<file path="src/rtl/mem_port_arbiter_if.sv">
// Bundle of the fetch, data-memory and single-port memory signals around the arbiter.
// The slave view belongs to the arbiter; the master view belongs to the surrounding core and memory.
interface mem_port_arbiter_if #(
  parameter int DataWidth = 32
);
  logic                 if_req;
  logic [DataWidth-1:0] if_addr;
  logic                 if_valid;
  logic                 if_stall;
  logic [DataWidth-1:0] if_rdata;

  logic                 dm_req;
  logic                 dm_we;
  logic [3:0]           dm_mask;
  logic [DataWidth-1:0] dm_addr;
  logic [DataWidth-1:0] dm_wdata;
  logic                 dm_valid;
  logic                 dm_stall;
  logic [DataWidth-1:0] dm_rdata;

  logic                 mem_req;
  logic                 mem_we;
  logic [3:0]           mem_mask;
  logic [DataWidth-1:0] mem_addr;
  logic [DataWidth-1:0] mem_wdata;
  logic                 mem_valid;
  logic [DataWidth-1:0] mem_rdata;

  logic                 err;

  modport slave (
    input  if_req, if_addr, dm_req, dm_we, dm_mask, dm_addr, dm_wdata, mem_valid, mem_rdata,
    output if_valid, if_stall, if_rdata, dm_valid, dm_stall, dm_rdata,
           mem_req, mem_we, mem_mask, mem_addr, mem_wdata, err
  );

  modport master (
    output if_req, if_addr, dm_req, dm_we, dm_mask, dm_addr, dm_wdata, mem_valid, mem_rdata,
    input  if_valid, if_stall, if_rdata, dm_valid, dm_stall, dm_rdata,
           mem_req, mem_we, mem_mask, mem_addr, mem_wdata, err
  );
endinterface

</file>
<file path="src/rtl/mem_port_arbiter.sv">
// Round-robin arbiter sharing one single-port memory between instruction fetch and data access,
// with a per-transaction busy timeout that completes the request with zero read data and an err pulse.
module mem_port_arbiter #(
  parameter int DataWidth = 32,
  parameter int Timeout   = 16
) (
  input logic                clk,
  input logic                rst,
  mem_port_arbiter_if.slave  bus
);

  localparam logic [7:0] TmoLast = 8'(Timeout - 1);

  typedef enum logic [1:0] {
    IDLE   = 2'd0,
    BUSY_I = 2'd1,
    BUSY_D = 2'd2
  } state_e;

  state_e               state_q, state_d;
  logic                 last_d_q;  // 1: data port won the most recent grant
  logic [7:0]           cnt_q;
  logic [DataWidth-1:0] addr_q, wdata_q, if_rdata_q, dm_rdata_q;
  logic [3:0]           mask_q;
  logic                 we_q, if_valid_q, dm_valid_q, err_q;
  logic                 grant_i, grant_d, done, tmo, busy;

  // State register
  // NOTE: sequential state uses non-blocking assignments so every flop samples pre-edge values.
  always_ff @(posedge clk or negedge rst) begin
    if (!rst) state_q <= IDLE;
    else      state_q <= state_d;
  end

  // Next-state logic
  // NOTE: every signal driven here gets a default first, so no path can infer a latch.
  always_comb begin
    state_d = state_q;
    grant_i = 1'b0;
    grant_d = 1'b0;
    done    = 1'b0;
    tmo     = 1'b0;
    unique case (state_q)
      IDLE: begin
        if (bus.if_req && (!bus.dm_req || last_d_q)) begin
          state_d = BUSY_I;
          grant_i = 1'b1;
        end else if (bus.dm_req) begin
          state_d = BUSY_D;
          grant_d = 1'b1;
        end
      end
      BUSY_I, BUSY_D: begin
        // A completion arriving in the final busy cycle beats the timeout.
        if (bus.mem_valid) begin
          state_d = IDLE;
          done    = 1'b1;
        end else if (cnt_q + 8'd1 == TmoLast) begin
          state_d = IDLE;
          tmo     = 1'b1;
        end
      end
      default: state_d = IDLE;
    endcase
  end

  // Output logic
  always_comb begin
    busy          = (state_q != IDLE);
    bus.mem_req   = busy;
    bus.mem_we    = we_q;
    bus.mem_mask  = mask_q;
    bus.mem_addr  = addr_q;
    bus.mem_wdata = wdata_q;
    bus.if_valid  = if_valid_q;
    bus.dm_valid  = dm_valid_q;
    bus.if_rdata  = if_rdata_q;
    bus.dm_rdata  = dm_rdata_q;
    bus.err       = err_q;
    bus.if_stall  = bus.if_req & ~if_valid_q;
    bus.dm_stall  = bus.dm_req & ~dm_valid_q;
  end

  // Request capture, busy counter and response registers
  always_ff @(posedge clk or negedge rst) begin
    if (!rst) begin
      last_d_q   <= 1'b1;
      cnt_q      <= '0;
      addr_q     <= '0;
      wdata_q    <= '0;
      mask_q     <= '0;
      we_q       <= 1'b0;
      if_valid_q <= 1'b0;
      dm_valid_q <= 1'b0;
      err_q      <= 1'b0;
      if_rdata_q <= '0;
      dm_rdata_q <= '0;
    end else begin
      if_valid_q <= (state_q == BUSY_I) && (done || tmo);
      dm_valid_q <= (state_q == BUSY_D) && (done || tmo);
      err_q      <= tmo;

      if (grant_i || grant_d)        cnt_q <= '0;
      else if (busy && !bus.mem_valid) cnt_q <= cnt_q + 8'd1;

      if (grant_i) begin
        last_d_q <= 1'b0;
        addr_q   <= bus.if_addr;
        wdata_q  <= '0;
        mask_q   <= 4'hF;
        we_q     <= 1'b0;
      end else if (grant_d) begin
        last_d_q <= 1'b1;
        addr_q   <= bus.dm_addr;
        wdata_q  <= bus.dm_wdata;
        mask_q   <= bus.dm_mask;
        we_q     <= bus.dm_we;
      end

      if (state_q == BUSY_I) begin
        if (done)     if_rdata_q <= bus.mem_rdata;
        else if (tmo) if_rdata_q <= '0;
      end
      if (state_q == BUSY_D && !we_q) begin
        if (done)     dm_rdata_q <= bus.mem_rdata;
        else if (tmo) dm_rdata_q <= '0;
      end
    end
  end

endmodule

</file>
<file path="src/flat_wrapper.sv">
// flat-port wrapper written by rule: the top's interface ports become plain ports
module mem_port_arbiter_flat 
#(
  parameter int DataWidth = 32,
  parameter int Timeout   = 16
)
  (clk, rst, bus_if_req, bus_if_addr, bus_dm_req, bus_dm_we, bus_dm_mask, bus_dm_addr, bus_dm_wdata, bus_mem_valid, bus_mem_rdata, bus_if_valid, bus_if_stall, bus_if_rdata, bus_dm_valid, bus_dm_stall, bus_dm_rdata, bus_mem_req, bus_mem_we, bus_mem_mask, bus_mem_addr, bus_mem_wdata, bus_err);
  mem_port_arbiter_if #(.DataWidth(DataWidth)) bus_i ();
  input logic clk;
  input logic rst;
  input wire logic [$bits(bus_i.if_req)-1:0] bus_if_req;
  input wire logic [$bits(bus_i.if_addr)-1:0] bus_if_addr;
  input wire logic [$bits(bus_i.dm_req)-1:0] bus_dm_req;
  input wire logic [$bits(bus_i.dm_we)-1:0] bus_dm_we;
  input wire logic [$bits(bus_i.dm_mask)-1:0] bus_dm_mask;
  input wire logic [$bits(bus_i.dm_addr)-1:0] bus_dm_addr;
  input wire logic [$bits(bus_i.dm_wdata)-1:0] bus_dm_wdata;
  input wire logic [$bits(bus_i.mem_valid)-1:0] bus_mem_valid;
  input wire logic [$bits(bus_i.mem_rdata)-1:0] bus_mem_rdata;
  output wire logic [$bits(bus_i.if_valid)-1:0] bus_if_valid;
  output wire logic [$bits(bus_i.if_stall)-1:0] bus_if_stall;
  output wire logic [$bits(bus_i.if_rdata)-1:0] bus_if_rdata;
  output wire logic [$bits(bus_i.dm_valid)-1:0] bus_dm_valid;
  output wire logic [$bits(bus_i.dm_stall)-1:0] bus_dm_stall;
  output wire logic [$bits(bus_i.dm_rdata)-1:0] bus_dm_rdata;
  output wire logic [$bits(bus_i.mem_req)-1:0] bus_mem_req;
  output wire logic [$bits(bus_i.mem_we)-1:0] bus_mem_we;
  output wire logic [$bits(bus_i.mem_mask)-1:0] bus_mem_mask;
  output wire logic [$bits(bus_i.mem_addr)-1:0] bus_mem_addr;
  output wire logic [$bits(bus_i.mem_wdata)-1:0] bus_mem_wdata;
  output wire logic [$bits(bus_i.err)-1:0] bus_err;
  assign bus_i.if_req = bus_if_req;
  assign bus_i.if_addr = bus_if_addr;
  assign bus_i.dm_req = bus_dm_req;
  assign bus_i.dm_we = bus_dm_we;
  assign bus_i.dm_mask = bus_dm_mask;
  assign bus_i.dm_addr = bus_dm_addr;
  assign bus_i.dm_wdata = bus_dm_wdata;
  assign bus_i.mem_valid = bus_mem_valid;
  assign bus_i.mem_rdata = bus_mem_rdata;
  assign bus_if_valid = bus_i.if_valid;
  assign bus_if_stall = bus_i.if_stall;
  assign bus_if_rdata = bus_i.if_rdata;
  assign bus_dm_valid = bus_i.dm_valid;
  assign bus_dm_stall = bus_i.dm_stall;
  assign bus_dm_rdata = bus_i.dm_rdata;
  assign bus_mem_req = bus_i.mem_req;
  assign bus_mem_we = bus_i.mem_we;
  assign bus_mem_mask = bus_i.mem_mask;
  assign bus_mem_addr = bus_i.mem_addr;
  assign bus_mem_wdata = bus_i.mem_wdata;
  assign bus_err = bus_i.err;
  mem_port_arbiter #(.DataWidth(DataWidth), .Timeout(Timeout)) u_core (.clk(clk), .rst(rst), .bus(bus_i));
endmodule
</file>
<file path="config.mk">
export PLATFORM = asap7
export DESIGN_NAME = mem_port_arbiter_flat
export DESIGN_NICKNAME = d
export VERILOG_FILES = /design/src/rtl/mem_port_arbiter_if.sv /design/src/rtl/mem_port_arbiter.sv /design/src/flat_wrapper.sv
export SDC_FILE = /design/constraint.sdc
export NUM_CORES = 1
export LEC_CHECK = 0
export CAP_MARGIN = 20
export CELL_PAD_IN_SITES_DETAIL_PLACEMENT = 1
export CELL_PAD_IN_SITES_GLOBAL_PLACEMENT = 2
export CORE_UTILIZATION = 40
export CORNER = WC
export DETAILED_ROUTE_END_ITERATION = 8
export DONT_BUFFER_PORTS = 1
export GPL_TIMING_DRIVEN = 0
export PLACE_DENSITY_LB_ADDON = 0.1
export SYNTH_ARGS = -nofsm -noshare
export SYNTH_HDL_FRONTEND = slang
export SYNTH_SLANG_ARGS = --single-unit
export TNS_END_PERCENT = 1
</file>
<file path="constraint.sdc">
# times in ps, capacitances in fF
create_clock -name clk -period 448 [get_ports clk]
set_clock_uncertainty 10 [all_clocks]
set_input_delay 89.6 -clock clk [delete_from_list [all_inputs] [get_ports clk]]
set_output_delay 89.6 -clock clk [all_outputs]
set_load 0.5 [all_outputs]
</file>
Yosys cells after proc, flatten, opt, wreduce, memory -nomap -nowiden:

Index checks and enable logic that the tools add are counted.

* register bits after elaboration: 147
* input bits: 138
* word-level logic and storage cells: 71

* add/subtract/negate cells: 1
* equal/unequal tests: 5
* mux-type cells: 29
* bitwise gates (word level): 4
* reductions and logical operators: 20

Operators with widths (count)
* two-way mux 32 bit: 6
* two-way mux 8 bit: 2
* two-way mux 1 bit: 14
* adder 8 x 1 -> 8 bit, second input constant: 1
* == test 8 x 4 -> 1 bit, second input constant: 1
* two-way mux 2 bit: 4
* two-way mux 4 bit: 2
* nonzero test 2 bit: 4
* != test 3 x 2 -> 1 bit, second input constant: 2
* AND reduction 2 bit: 3
* logical AND 1 bit: 5
* case mux 2 bit (2 select lines): 1
* logical NOT 1 bit: 3
* logical OR 1 bit: 3
* AND 1 bit: 2
* == test 2 x 1 -> 1 bit, second input constant: 1
* == test 2 bit, second input constant: 1
* logical NOT 2 bit: 1
* NOT 1 bit: 2
* OR reduction 2 bit: 1

Depth between registers and ports, before layout:

Gate-level depths: netlist of run 1.

* word-level depth: 7
* depth in mapped cells: 7

Worst setup path after synthesis of run 1:

No wires, ideal clock.

* kind: reg-to-reg
* start point: register u_core.cnt_q[5]
* end point: register u_core.if_rdata_q[22], in the netlist u_core.bus.if_rdata[22]
* data arrival time: 353.7 ps
* slack: 51.3 ps
* cell stages (with the launch flop): 7
* buffers on the path: 2
* period minus slack after synthesis: 396.7 ps
* cell sequence: DFFASRHQNx1 -> AND2x4 -> AND5x2 -> OAI21x1 -> BUFx6f -> AO32x1 -> BUFx3

* longest elaborated chain between the ends: 7

Ends and longest elaborated chain
* start: declaration: line mem_port_arbiter.sv:22 `logic [7:0] cnt_q;`
* start signal: assignment: line mem_port_arbiter.sv:104 `else if (busy && !bus.mem_valid) cnt_q <= cnt_q + 8'd1;`
* adder 8 x 1 -> 8 bit: line mem_port_arbiter.sv:58 `end else if (cnt_q + 8'd1 == TmoLast) begin`
* == test 8 x 4 -> 1 bit: line mem_port_arbiter.sv:58
* two-way mux 1 bit: line mem_port_arbiter.sv:58
* two-way mux 1 bit: line mem_port_arbiter.sv:55 `if (bus.mem_valid) begin`
* two-way mux 1 bit: line mem_port_arbiter.sv:43 `unique case (state_q)`
* nonzero test 2 bit (no source line)
* AND reduction 2 bit (no source line)
* end signal: assignment: line mem_port_arbiter.sv:121 `if (done) if_rdata_q <= bus.mem_rdata;`
* end: declaration: line mem_port_arbiter.sv:23 `logic [DataWidth-1:0] addr_q, wdata_q, if_rdata_q, dm_rdata_q;`

No other way between the ends.
A chain may end at the register's enable or synchronous reset.

Final worst setup path of run 1:

* start point: register u_core.state_q[0]
* end point: register u_core.addr_q[20], in the netlist u_core.bus.mem_addr[20]

* longest elaborated chain between the ends: 3

Ends and longest elaborated chain
* start: declaration: line mem_port_arbiter.sv:20 `state_e state_q, state_d;`
* start signal: assignment: line mem_port_arbiter.sv:32 `else state_q <= state_d;`
* logical NOT 2 bit *: line mem_port_arbiter.sv:43
* two-way mux 1 bit: line mem_port_arbiter.sv:43
* two-way mux 32 bit / nonzero test 2 bit (equally long branches)
* end signal: assignment: line mem_port_arbiter.sv:108 `addr_q <= bus.if_addr;`
* end signal: assignment: line mem_port_arbiter.sv:114 `addr_q <= bus.dm_addr;`
* end: declaration: line mem_port_arbiter.sv:23

Every way passes the cells marked *; elsewhere a longest branch is shown, timed or not.

==> results of run 1 <==
registers in the layout, summed over array words and instances (netlist names):
name	cells
u_core.bus.dm_rdata	32
u_core.bus.if_rdata	32
u_core.bus.mem_addr	32
u_core.bus.mem_wdata	32
u_core.cnt_q	8
u_core.bus.mem_mask	4
u_core.state_q	2
u_core.bus.dm_valid	1
u_core.bus.err	1
u_core.bus.if_valid	1
u_core.bus.mem_we	1
u_core.last_d_q	1
worst reg2reg max path, delay by kind of cell, from the launching register on:
family / cells / stage delay, ps
buffers and inverters: 3 / 129
and+or+nand+nor: 3 / 157
AOI/OAI and AO/OA: 1 / 32
DFF: 1 / 81
layout make-up:
class	count	area (sq um)	area share [%]
plain buffers	107	9.33	7.23
well taps	116	3.38	2.62
flip-flops and latches	147	55.7	43.2
clock inverters	13	2.26	1.75
tie cells	147	6.43	4.98
inverters	146	6.40	4.96
repair buffers	168	13.2	10.2
clock buffers	19	3.75	2.90
multi-input cells	260	28.7	22.2
worst max path at each step:
stage | cells after the start | end | slack (ps)
2_1_floorplan | 6 | u_core.bus.if_rdata[22] | 51
3_3_place_gp | 6 | u_core.bus.if_rdata[4] | 19
3_5_place_dp | 6 | u_core.bus.dm_rdata[6] | 17
4_1_cts | 7 | u_core.bus.mem_addr[5] | 6
5_1_grt | 7 | u_core.bus.mem_addr[27] | -10
6_report | 7 | u_core.bus.mem_addr[20] | 6
synth_stat cells, types with 2 or more instances:
cell type and instances:
OA21x2 13, OR2x2 32, BUFx6f 7, OA22x2 4, BUFx2 33, DFFASRHQNx1 147
OA211x2 3, NOR2x1 2, AND3x1 4, OR5x1 2, OAI21x1 6, AO22x1 56
AND2x4 2, INVx1 145, AO21x1 37, AND2x2 7, AND4x1 9, OR3x1 2
AO32x1 64, OR4x2 3, BUFx3 68, NAND2x1 6
metal layers:
| layer | global-route usage (%) | up-vias |
|---|---|---|
| M3 | 19.5 | 534 |
| M6 | 0 | 0 |
| M4 | 4.92 | 179 |
| M7 | 0 | - |
| M2 | 20.3 | 4168 |
| M5 | 3.44 | 0 |
| M1 | - | 2681 |
what timing repair did:
item / 4_1_cts / 5_1_grt
hold buffers: 163 / 2
endpoints found under the hold margin: 281 / 51
setup buffers: 1 / 0
pin swaps: 0 / 49
setup endpoints to repair: 1 / 84
placed cells by master, fill, tap and decap left out, types with 2 or more instances in the layout:
cell,synthesis,routed
NOR2x1,2,2
CKINVDCx5p33,0,2
AND4x1,9,9
OA21x2,13,13
AND3x1,4,4
OR5x1,2,2
BUFx2,33,195
BUFx24,0,2
DFFASRHQNx1,147,147
BUFx10,0,17
OR3x1,2,2
CKINVDCx6p67,0,2
OAI21x1,6,6
AO22x1,56,56
TIEHIx1,1,147
BUFx3,68,68
AO32x1,64,64
AND2x2,7,7
OA22x2,4,4
OA211x2,3,3
OR2x2,32,32
INVx1,145,145
INVx5,0,3
NAND2x1,6,6
INVx4,0,3
INVx6,0,3
BUFx6f,7,7
OR4x2,3,3
BUFx8,0,3
AO21x1,37,37
power by group through the flow:
stage	Clock, mW	Sequential [mW]	Combinational [mW]
after floorplan	0	0.522	0.485
after global placement	0	0.527	0.556
after detailed placement	0	0.528	0.564
after CTS	0.292	0.521	0.658
after global routing	0.303	0.527	0.699
final	0.289	0.520	0.659
cells by family (layout without fill, tap and decap cells):
kind of cell	after synthesis	count (layout)	synth area share [%]
buffers and inverters	254	453	15.7
other	1	147	0.0437
AOI/OAI and AO/OA	185	185	21.2
DFF	147	147	55.6
and+or+nand+nor	74	74	7.19
xor gates and xnor gates	1	1	0.160
metrics by stage:
stage / std cells / TNS (ps) / hold slack (ps) / utilization, % / power (mW)
2_1_floorplan: 808 / 0 / 36.8 / - / 1.01
4_1_cts: 1119 / 0 / 6.29 / 51.8 / 1.47
3_5_place_dp: 924 / 0 / 55.6 / 44.5 / 1.09
6_report: 1123 / 0 / 5.29 / 52.3 / 1.47
5_1_grt: 1123 / -268 / 1.76 / 52.3 / 1.53
3_3_place_gp: 924 / 0 / 55.3 / 44.5 / 1.08
==> results.toml, run 1 <==
[run_status]
outcome = "finished, final reports clean"

[power]
power.leakage_nw = 1170
powerDensity_nw_per_um2 = 11400
p_clk_share_pct = 19.7
pwr-share-seq_pct = 35.4
p_switching_mw = 0.478
p_int_mw = 0.988
peakVddDrop_uv = 3820
swShare_pct = 32.6
pwr-share-comb_pct = 44.9

[placement]
post_dp_cell_area_sq_um = 110
dp_slack_ps = 16.6
gp_congestion = 0.558
io_buffers = 0
hpwl_microns = 1790

[critical_path]
slowest_delay_ps = 81
worstRegToRegCells = 7
path_cells = "BUFx3 -> AND2x6 -> AND3x1 -> BUFx2 -> OR2x2 -> AO22x1 -> BUFx2"
startpoint_type = "flop"
cp_max_fo = 14
crit_start = "u_core.state_q[0]"
slowest_stage = "DFFASRHQNx1"
cp.arrival_ps = 523
required_ps = 529
cp_common_cell = "BUFx2"
r2r-start = "u_core.state_q[0]"
r2r_end = "u_core.bus.mem_addr[20]"
reg2reg_slack_ps = 6
end_kind = "flop"
crit_type = "reg2reg"
crit_buf_inv = 3
path_delay_family = "simple AND/OR/NAND/NOR gates"

[clocking]
cts_tree = "done"
numCtsBuffers = 17
cts.clk_slew.worst_paths_ps = 25
clock-root-buffer = "BUFx4"
clock_sinks = 147
cts_buffer_depth = 2
htree_num_levels = 4
worstSkewPairLatency_ps = 124

[timing]
setup-violations-final = 0
fin_crit_sh_pct = 98.8
maxSlewHeadroom_pct = 60.7
max_slew.worst_pin.slew_ps = 126
rsz0062_at_grt = "true"
final.setup.worst_slack_ps = 5.60
hold_viol = 0
drv_slew = 0
final.min_clock_period_ps = 442
max_freq_mhz = 2260

[floorplanning]
row_count = 58
die-area_sq_um = 318
die_x_microns = 17.8
start_util_pct = 40.6
die_y_microns = 17.8
core_area_sq_um = 247
ioPinCount = 277

[worst_hold_path]
hold_path_class = "in2async"

[synthesis]
ys_seq_elements = 147
synthArstFlopShare_pct = 100
yosysUniqueCellTypes = 32
yosysWarnings = 1
avgSynthCellArea_sq_um = 0.151
yosys.area.top_type = "DFFASRHQNx1"
synth_area_sq_um = 100
seq_area_frac_synth_pct = 55.6
netlist_instances = 662
netlist.area_leader.share_pct = 55.6
synth-main-ff-cell = "DFFASRHQNx1"
yosys-top-cells-area = "DFFASRHQNx1 (56%), AO32x1 (7.5%), AO22x1 (7.3%), INVx1 (6.3%), BUFx3 (5.9%)"

[grt]
gr-total-overflow = 0
grt_pass1_vias = 7562
grt.total_usage_pct = 9.76
grt_max_degree = 148
grt_pass1_wl_microns = 3990

[drt]
m3_length_microns = 1230
drt_first_iter_violations = 149
drc = 0
drtAntennaViolNets = 0
wirelength_microns = 2590
routed_via_density = 6.73
top_layer = "M5"
num_vias = 7562
wl_per_cell_microns = 2.31
wl_m2_microns = 908
wl_m4_microns = 305
dr.pass1.iters = 4

[flow_run]
cap_violations = 0

[final_layout]
nNetsFinal = 1132
n_fill_cell = 1706
diodes = 0
syn_to_final_growth_pct = 28.9
final_cell_area_sq_um = 129
drive_gt1_share_pct = 37.3
(Power assumes the default switching activity.)
==> run 2: changes to the inputs <==
--- a/config.mk
+++ b/config.mk
@@ -5,6 +5,7 @@
 export SDC_FILE = /design/constraint.sdc
 export NUM_CORES = 1
 export LEC_CHECK = 0
+export ABC_AREA = 1
 export CAP_MARGIN = 20
 export CELL_PAD_IN_SITES_DETAIL_PLACEMENT = 1
 export CELL_PAD_IN_SITES_GLOBAL_PLACEMENT = 2
==> run 2 against run 1 <==
  * The flow now finishes with violations (negative setup slack)
  * First-iteration DRC count grew 31%
  * Routed wire length grew 11%
  * Clock-buffer cell count grew 2
  * Total power shrank 0.34%
  * Sequential power grew 19%
  * Synthesized cell count grew 11%
  * Global-route usage grew 0.51 points
  * Sequential share of layout area shrank 3.2 points
  * Non-clock buffer count grew 28
  * Cell area grew 8.1%
  * Cell count grew 15%
  * Synthesized area grew 4.4%
==> results.toml, run 2 <==
[clocking]
cts_buffer_depth = 2
numCtsBuffers = 17
cts.clk_slew.worst_paths_ps = 25
worstSkewPairLatency_ps = 123
cts_tree = "done"
htree_num_levels = 4
clock_sinks = 147
clock-root-buffer = "BUFx4"

[floorplanning]
die-area_sq_um = 330
die_y_microns = 18.2
core_area_sq_um = 257
die_x_microns = 18.2
start_util_pct = 40.7
row_count = 59
ioPinCount = 277

[synthesis]
ys_seq_elements = 147
avgSynthCellArea_sq_um = 0.142
yosys-top-cells-area = "DFFASRHQNx1 (53%), INVx1 (9.0%), OAI21x1 (7.5%), AO22x1 (4.1%), OAI22x1 (2.9%)"
synthArstFlopShare_pct = 100
netlist.area_leader.share_pct = 53.3
synth_compound_area_share_pct = 22.0
synth_area_sq_um = 105
netlist_instances = 736
yosysMostFrequentCell = "INVx1"
synth-simple-area-share_pct = 11.7
yosysUniqueCellTypes = 31
synth-xor-area-share_pct = 0
synth-main-ff-cell = "DFFASRHQNx1"
yosysWarnings = 1
synthTopCellsByCount = "INVx1 (216), DFFASRHQNx1 (147), OAI21x1 (67), BUFx2 (37), AND3x1 (35)"
yosys.area.top_type = "DFFASRHQNx1"
synthAdderAreaFrac_pct = 0
synth_comb_area_leader = "compound AO/OA/AOI/OAI gates"
seq_area_frac_synth_pct = 53.3

[timing]
final.setup.worst_slack_ps = -12.6
maxSlewHeadroom_pct = 34.9
fin_crit_sh_pct = 103
max_slew.worst_pin.slew_ps = 208
setup-violations-final = 39
hold_viol = 0
final.min_clock_period_ps = 461
rsz0062_at_grt = "true"
max_freq_mhz = 2170
drv_slew = 0

[grt]
grt-busiest-layer = "M2"
grtUsagem4_pct = 5.27
grt_pass1_vias = 7987
gr-total-overflow = 0
grt_max_degree = 148
grt.total_usage_pct = 10.3
grt_use_m3_pct = 20.5
grtUsagem2_pct = 21.1
grt_pass1_wl_microns = 4280

[final_layout]
n_fill_cell = 1820
layout_common_cells = "BUFx2 (280), INVx1 (216), DFFASRHQNx1 (147), TIEHIx1 (147), OAI21x1 (67)"
final_cell_area_sq_um = 140
register_area_sq_um = 55.7
final_common_cell = "BUFx2"
multi_input_area_sq_um = 35.4
nNetsFinal = 1296
diodes = 0
finalNonFillerCells = 1289
syn_to_final_growth_pct = 33.4
drive_gt1_share_pct = 33.1

[critical_path]
cp_max_fo = 5
cp_common_cell = "AOI21x1"
crit_start = "u_core.cnt_q[0]"
r2r-start = "u_core.cnt_q[0]"
slowest_delay_ps = 121
reg2reg_slack_ps = -13
crit_type = "reg2reg"
startpoint_type = "flop"
crit_end = "u_core.bus.dm_rdata[7]"
end_kind = "flop"
cp.arrival_ps = 537
required_ps = 524
r2r_end = "u_core.bus.dm_rdata[7]"
path_cells = "INVx1 -> NOR2x1 -> NAND3x1 -> AOI21x1 -> NAND3x2 -> AOI21x1 -> BUFx3 -> OAI21x1"
slowest_stage = "DFFASRHQNx1"
worstRegToRegCells = 8

[drt]
wirelength_microns = 2870
drt_first_iter_violations = 195
num_vias = 8143
dr.pass1.iters = 4
routed_via_density = 6.32
drtAntennaViolNets = 0
drc = 0
wl_per_cell_microns = 2.22

[power]
powerDensity_nw_per_um2 = 10500
peakVddDrop_uv = 4440
power.leakage_nw = 1310

[placement]
dp_cells = 1000
hpwl_microns = 1970
post_dp_cell_area_sq_um = 114
gp_congestion = 0.577
io_buffers = 0

[flow_run]
cap_violations = 0

[run_status]
violations = "negative setup slack"
outcome = "finished, violations left"

[worst_hold_path]
min-delay-start = "bus_mem_rdata[24]"
hold_path_class = "in2reg"
run 2: changes by cell type after synthesis, sizes merged, moves of 31 or more:
cell,delta
AO32,-61
BUF,-62
INV,+77
NOR2,+31
OAI21,+61
OR2,-31
run 2: worst min path at each step:
stage	endpoint	slack [ps]	depth (start not counted)
CTS	u_core.bus.mem_addr[3]	-14	3
global placement	u_core.bus.dm_rdata[18]	56	0
finish	u_core.bus.dm_rdata[24]	3	4
global route	u_core.bus.mem_wdata[8]	0.1	3
floorplan	u_core.last_d_q	37	0
detailed placement	u_core.bus.dm_rdata[16]	56	0
run 2: cell families (layout without fill, tap and decap cells):
group	after synthesis	count (layout)
buffers and inverters	269	558
AO/OA/AOI/OAI	188	188
flip-flops	147	147
AND/OR/NAND/NOR	131	131
other	1	147
run 2: through the flow:
stage | TNS (ps) | util (%) | power, mW | hold slack (ps) | setup WS (ps)
after detailed placement | -3201 | 44.5 | 1.11 | 55.5 | -48.5
after CTS | -1007 | 52.7 | 1.45 | -14.0 | -18.6
after global routing | -1236 | 54.3 | 1.52 | 0.126 | -26.5
final | -249 | 54.3 | 1.46 | 3.13 | -12.6
after floorplan | 0 | - | 1.02 | 36.8 | 1.07
after global placement | -2377 | 44.5 | 1.10 | 55.7 | -40.1
run 2: critical path: cells and delay by family (launching register included):
kind                   cells  cell delay [ps]
AO/OA/AOI/OAI              3               95
flip-flops                 1              121
buffers and inverters      2              102
AND/OR/NAND/NOR            3               93
run 2: final cells by class:
| cell class | instances | share of cell area [%] |
|---|---|---|
| Sequential cell | 147 | 39.9 |
| Multi-Input combinational cell | 319 | 25.4 |
| Timing Repair Buffer | 257 | 14.1 |
| Inverter | 223 | 7.09 |
| Tie cell | 147 | 4.61 |
| Buffer | 46 | 3.05 |
| Clock buffer | 21 | 2.70 |
| Tap cell | 118 | 2.47 |
| Clock inverter | 11 | 0.700 |
run 2: layer usage:
layer / vias up / wire length (microns)
M3: 579 / 1380
M5: 2 / 162
M1: 2984 / -
M6: 0 / 0
M7: - / 0
M2: 4420 / 967
M4: 158 / 358
run 2: power by group:
part | switching, mW | leakage, nW | internal (mW)
Sequential | 0.0954 | 346 | 0.523
Clock | 0.125 | 91.6 | 0.144
Combinational | 0.321 | 877 | 0.254
run 2: what timing repair did:
item	4_1_cts	5_1_grt
setup buffers	7	6
gates cloned	0	1
hold endpoints to repair	281	62
pin swaps	4	6
hold buffers	209	32
setup endpoints to repair	95	119
==> run 3: changes to the inputs <==
--- a/config.mk
+++ b/config.mk
@@ -7,9 +7,9 @@
 export LEC_CHECK = 0
 export ABC_AREA = 1
 export CAP_MARGIN = 20
-export CELL_PAD_IN_SITES_DETAIL_PLACEMENT = 1
-export CELL_PAD_IN_SITES_GLOBAL_PLACEMENT = 2
-export CORE_UTILIZATION = 40
+export CELL_PAD_IN_SITES_DETAIL_PLACEMENT = 0
+export CELL_PAD_IN_SITES_GLOBAL_PLACEMENT = 1
+export CORE_UTILIZATION = 49
 export CORNER = WC
 export DETAILED_ROUTE_END_ITERATION = 8
 export DONT_BUFFER_PORTS = 1
==> run 3 against run 2 <==
  * The flow still finishes with violations (negative setup slack)
  * Setup slack gained 2.4 ps
  * Sequential power is essentially flat
  * Via count increased by 0.68%
  * Register-to-register slack better by 2 ps
  * Cell area is 0.47% higher
  * Critical endpoint is now u_core.bus.dm_rdata[3]
  * Largest power group unchanged
==> results.toml, run 3 (same netlist as run 2, synthesis figures left out) <==
[drt]
drtAntennaViolNets = 0
m3_length_microns = 1270
wirelength_microns = 2630
drt_first_iter_violations = 183
num_vias = 8198
wl_m4_microns = 356
dr.pass1.iters = 4
top_layer = "M5"
wl_m2_microns = 879
wl_per_cell_microns = 2.05
routed_via_density = 6.39
drc = 0

[final_layout]
finalNonFillerCells = 1283
syn_to_final_growth_pct = 34.0
final_common_cell = "BUFx2"
final_cell_area_sq_um = 140
layout_common_cells = "BUFx2 (288), INVx1 (215), DFFASRHQNx1 (147), TIEHIx1 (147), OAI21x1 (67)"
nNetsFinal = 1302
drive_gt1_share_pct = 33.6
diodes = 0

[timing]
rsz0062_at_grt = "true"
final.setup.worst_slack_ps = -10.1
maxSlewHeadroom_pct = 58.3
fin_crit_sh_pct = 102
setup-violations-final = 59
max_slew.worst_pin.slew_ps = 133
drv_slew = 0
hold_viol = 0
final.min_clock_period_ps = 458
timing.hold.ws_ps = 5.55
max_freq_mhz = 2180

[placement]
dp_cells = 988
gp_congestion = 0.580
post_dp_cell_area_sq_um = 114
io_buffers = 0
dp_slack_ps = -43.2
hpwl_microns = 1840

[clocking]
worstSkewPairLatency_ps = 123
clock_sinks = 147
clock-root-buffer = "BUFx4"
numCtsBuffers = 17
cts_tree = "done"
htree_num_levels = 4
cts_buffer_depth = 2
cts.clk_slew.worst_paths_ps = 23

[critical_path]
slowest_stage = "DFFASRHQNx1"
cp_max_fo = 6
end_kind = "flop"
slowest_delay_ps = 93
startpoint_type = "flop"
cp.arrival_ps = 536
path_cells = "BUFx6f -> NOR3x1 -> INVx2 -> OAI21x1 -> AOI21x1 -> NAND3x2 -> AOI21x1 -> BUFx3 -> OAI21x1"
required_ps = 526
crit_type = "reg2reg"

[grt]
gr-total-overflow = 0
grt_pass1_vias = 7738
grt.total_usage_pct = 11.4
grt_max_degree = 148
grt_pass1_wl_microns = 4060

[floorplanning]
row_count = 53
die-area_sq_um = 276
start_util_pct = 50.1
die_y_microns = 16.6
ioPinCount = 277
core_area_sq_um = 209
die_x_microns = 16.6

[power]
power.leakage_nw = 1340
total_power_mw = 1.50
peakVddDrop_uv = 3150
powerDensity_nw_per_um2 = 10700

[worst_hold_path]
hold_path_class = "in2reg"

[run_status]
violations = "negative setup slack"
outcome = "finished, violations left"

[flow_run]
cap_violations = 0
-- run 3: final cells by class --
class	count	area, sq um
multi-input cells	319	35.4
clock inverters	9	0.816
clock buffers	23	4.40
inverters	223	9.90
repair buffers	263	20.2
well taps	106	3.09
fillers	1025	68.4
flip-flops and latches	147	55.7
plain buffers	46	4.23
tie cells	147	6.43
-- run 3: through the flow --
step	util [%]	TNS (ps)
finish	67.2	-374
global route	67.2	-1187
CTS	65.2	-919
detailed placement	54.7	-2853
global placement	54.7	-2172
floorplan	-	0
-- run 3: worst max-delay path, delay by kind of cell (launching register included) --
kind            cells  cell delay [ps]
compound gates      4              123
buf+inv             3              118
flops               1               93
simple gates        2               75
-- run 3: power breakdown --
group | internal, mW | total, mW | switching (mW)
Combinational | 0.261 | 0.590 | 0.328
Sequential | 0.523 | 0.617 | 0.0933
Clock | 0.166 | 0.289 | 0.123
Total | 0.950 | 1.50 | 0.544
-- run 3: per-layer routing --
metal / track usage (%) / vias to the layer above
M6: 0 / 0
M1: - / 2996
M2: 24.4 / 4349
M5: 4.02 / 0
M7: 0 / -
M3: 22.3 / 710
M4: 5.40 / 143
-- run 3: path summary, 6_finish.rpt --
| check | slack [ps] | depth (start not counted) | to | start |
|---|---|---|---|---|
| max in group asynchronous | 267 | 4 | u_core.last_d_q | rst |
| setup reg to reg | -10 | 9 | u_core.bus.dm_rdata[3] | u_core.cnt_q[0] |
| min in group asynchronous | 6 | 3 | u_core.bus.dm_rdata[13] | rst |
| setup / recovery | -10 | 9 | u_core.bus.dm_rdata[3] | u_core.cnt_q[0] |
| hold / removal | 6 | 4 | u_core.bus.dm_rdata[21] | bus_mem_rdata[21] |
| hold reg to reg | 71 | 1 | u_core.bus.if_rdata[5] | u_core.bus.if_rdata[5] |
-- run 3: repair_timing --
| item | CTS | global route |
|---|---|---|
| hold buffers | 207 | 34 |
| endpoints found under the hold margin | 281 | 54 |
| pin swaps | 8 | 3 |
| cloned | 1 | 0 |
| setup buffers | 11 | 8 |
| setup endpoints to repair | 95 | 115 |
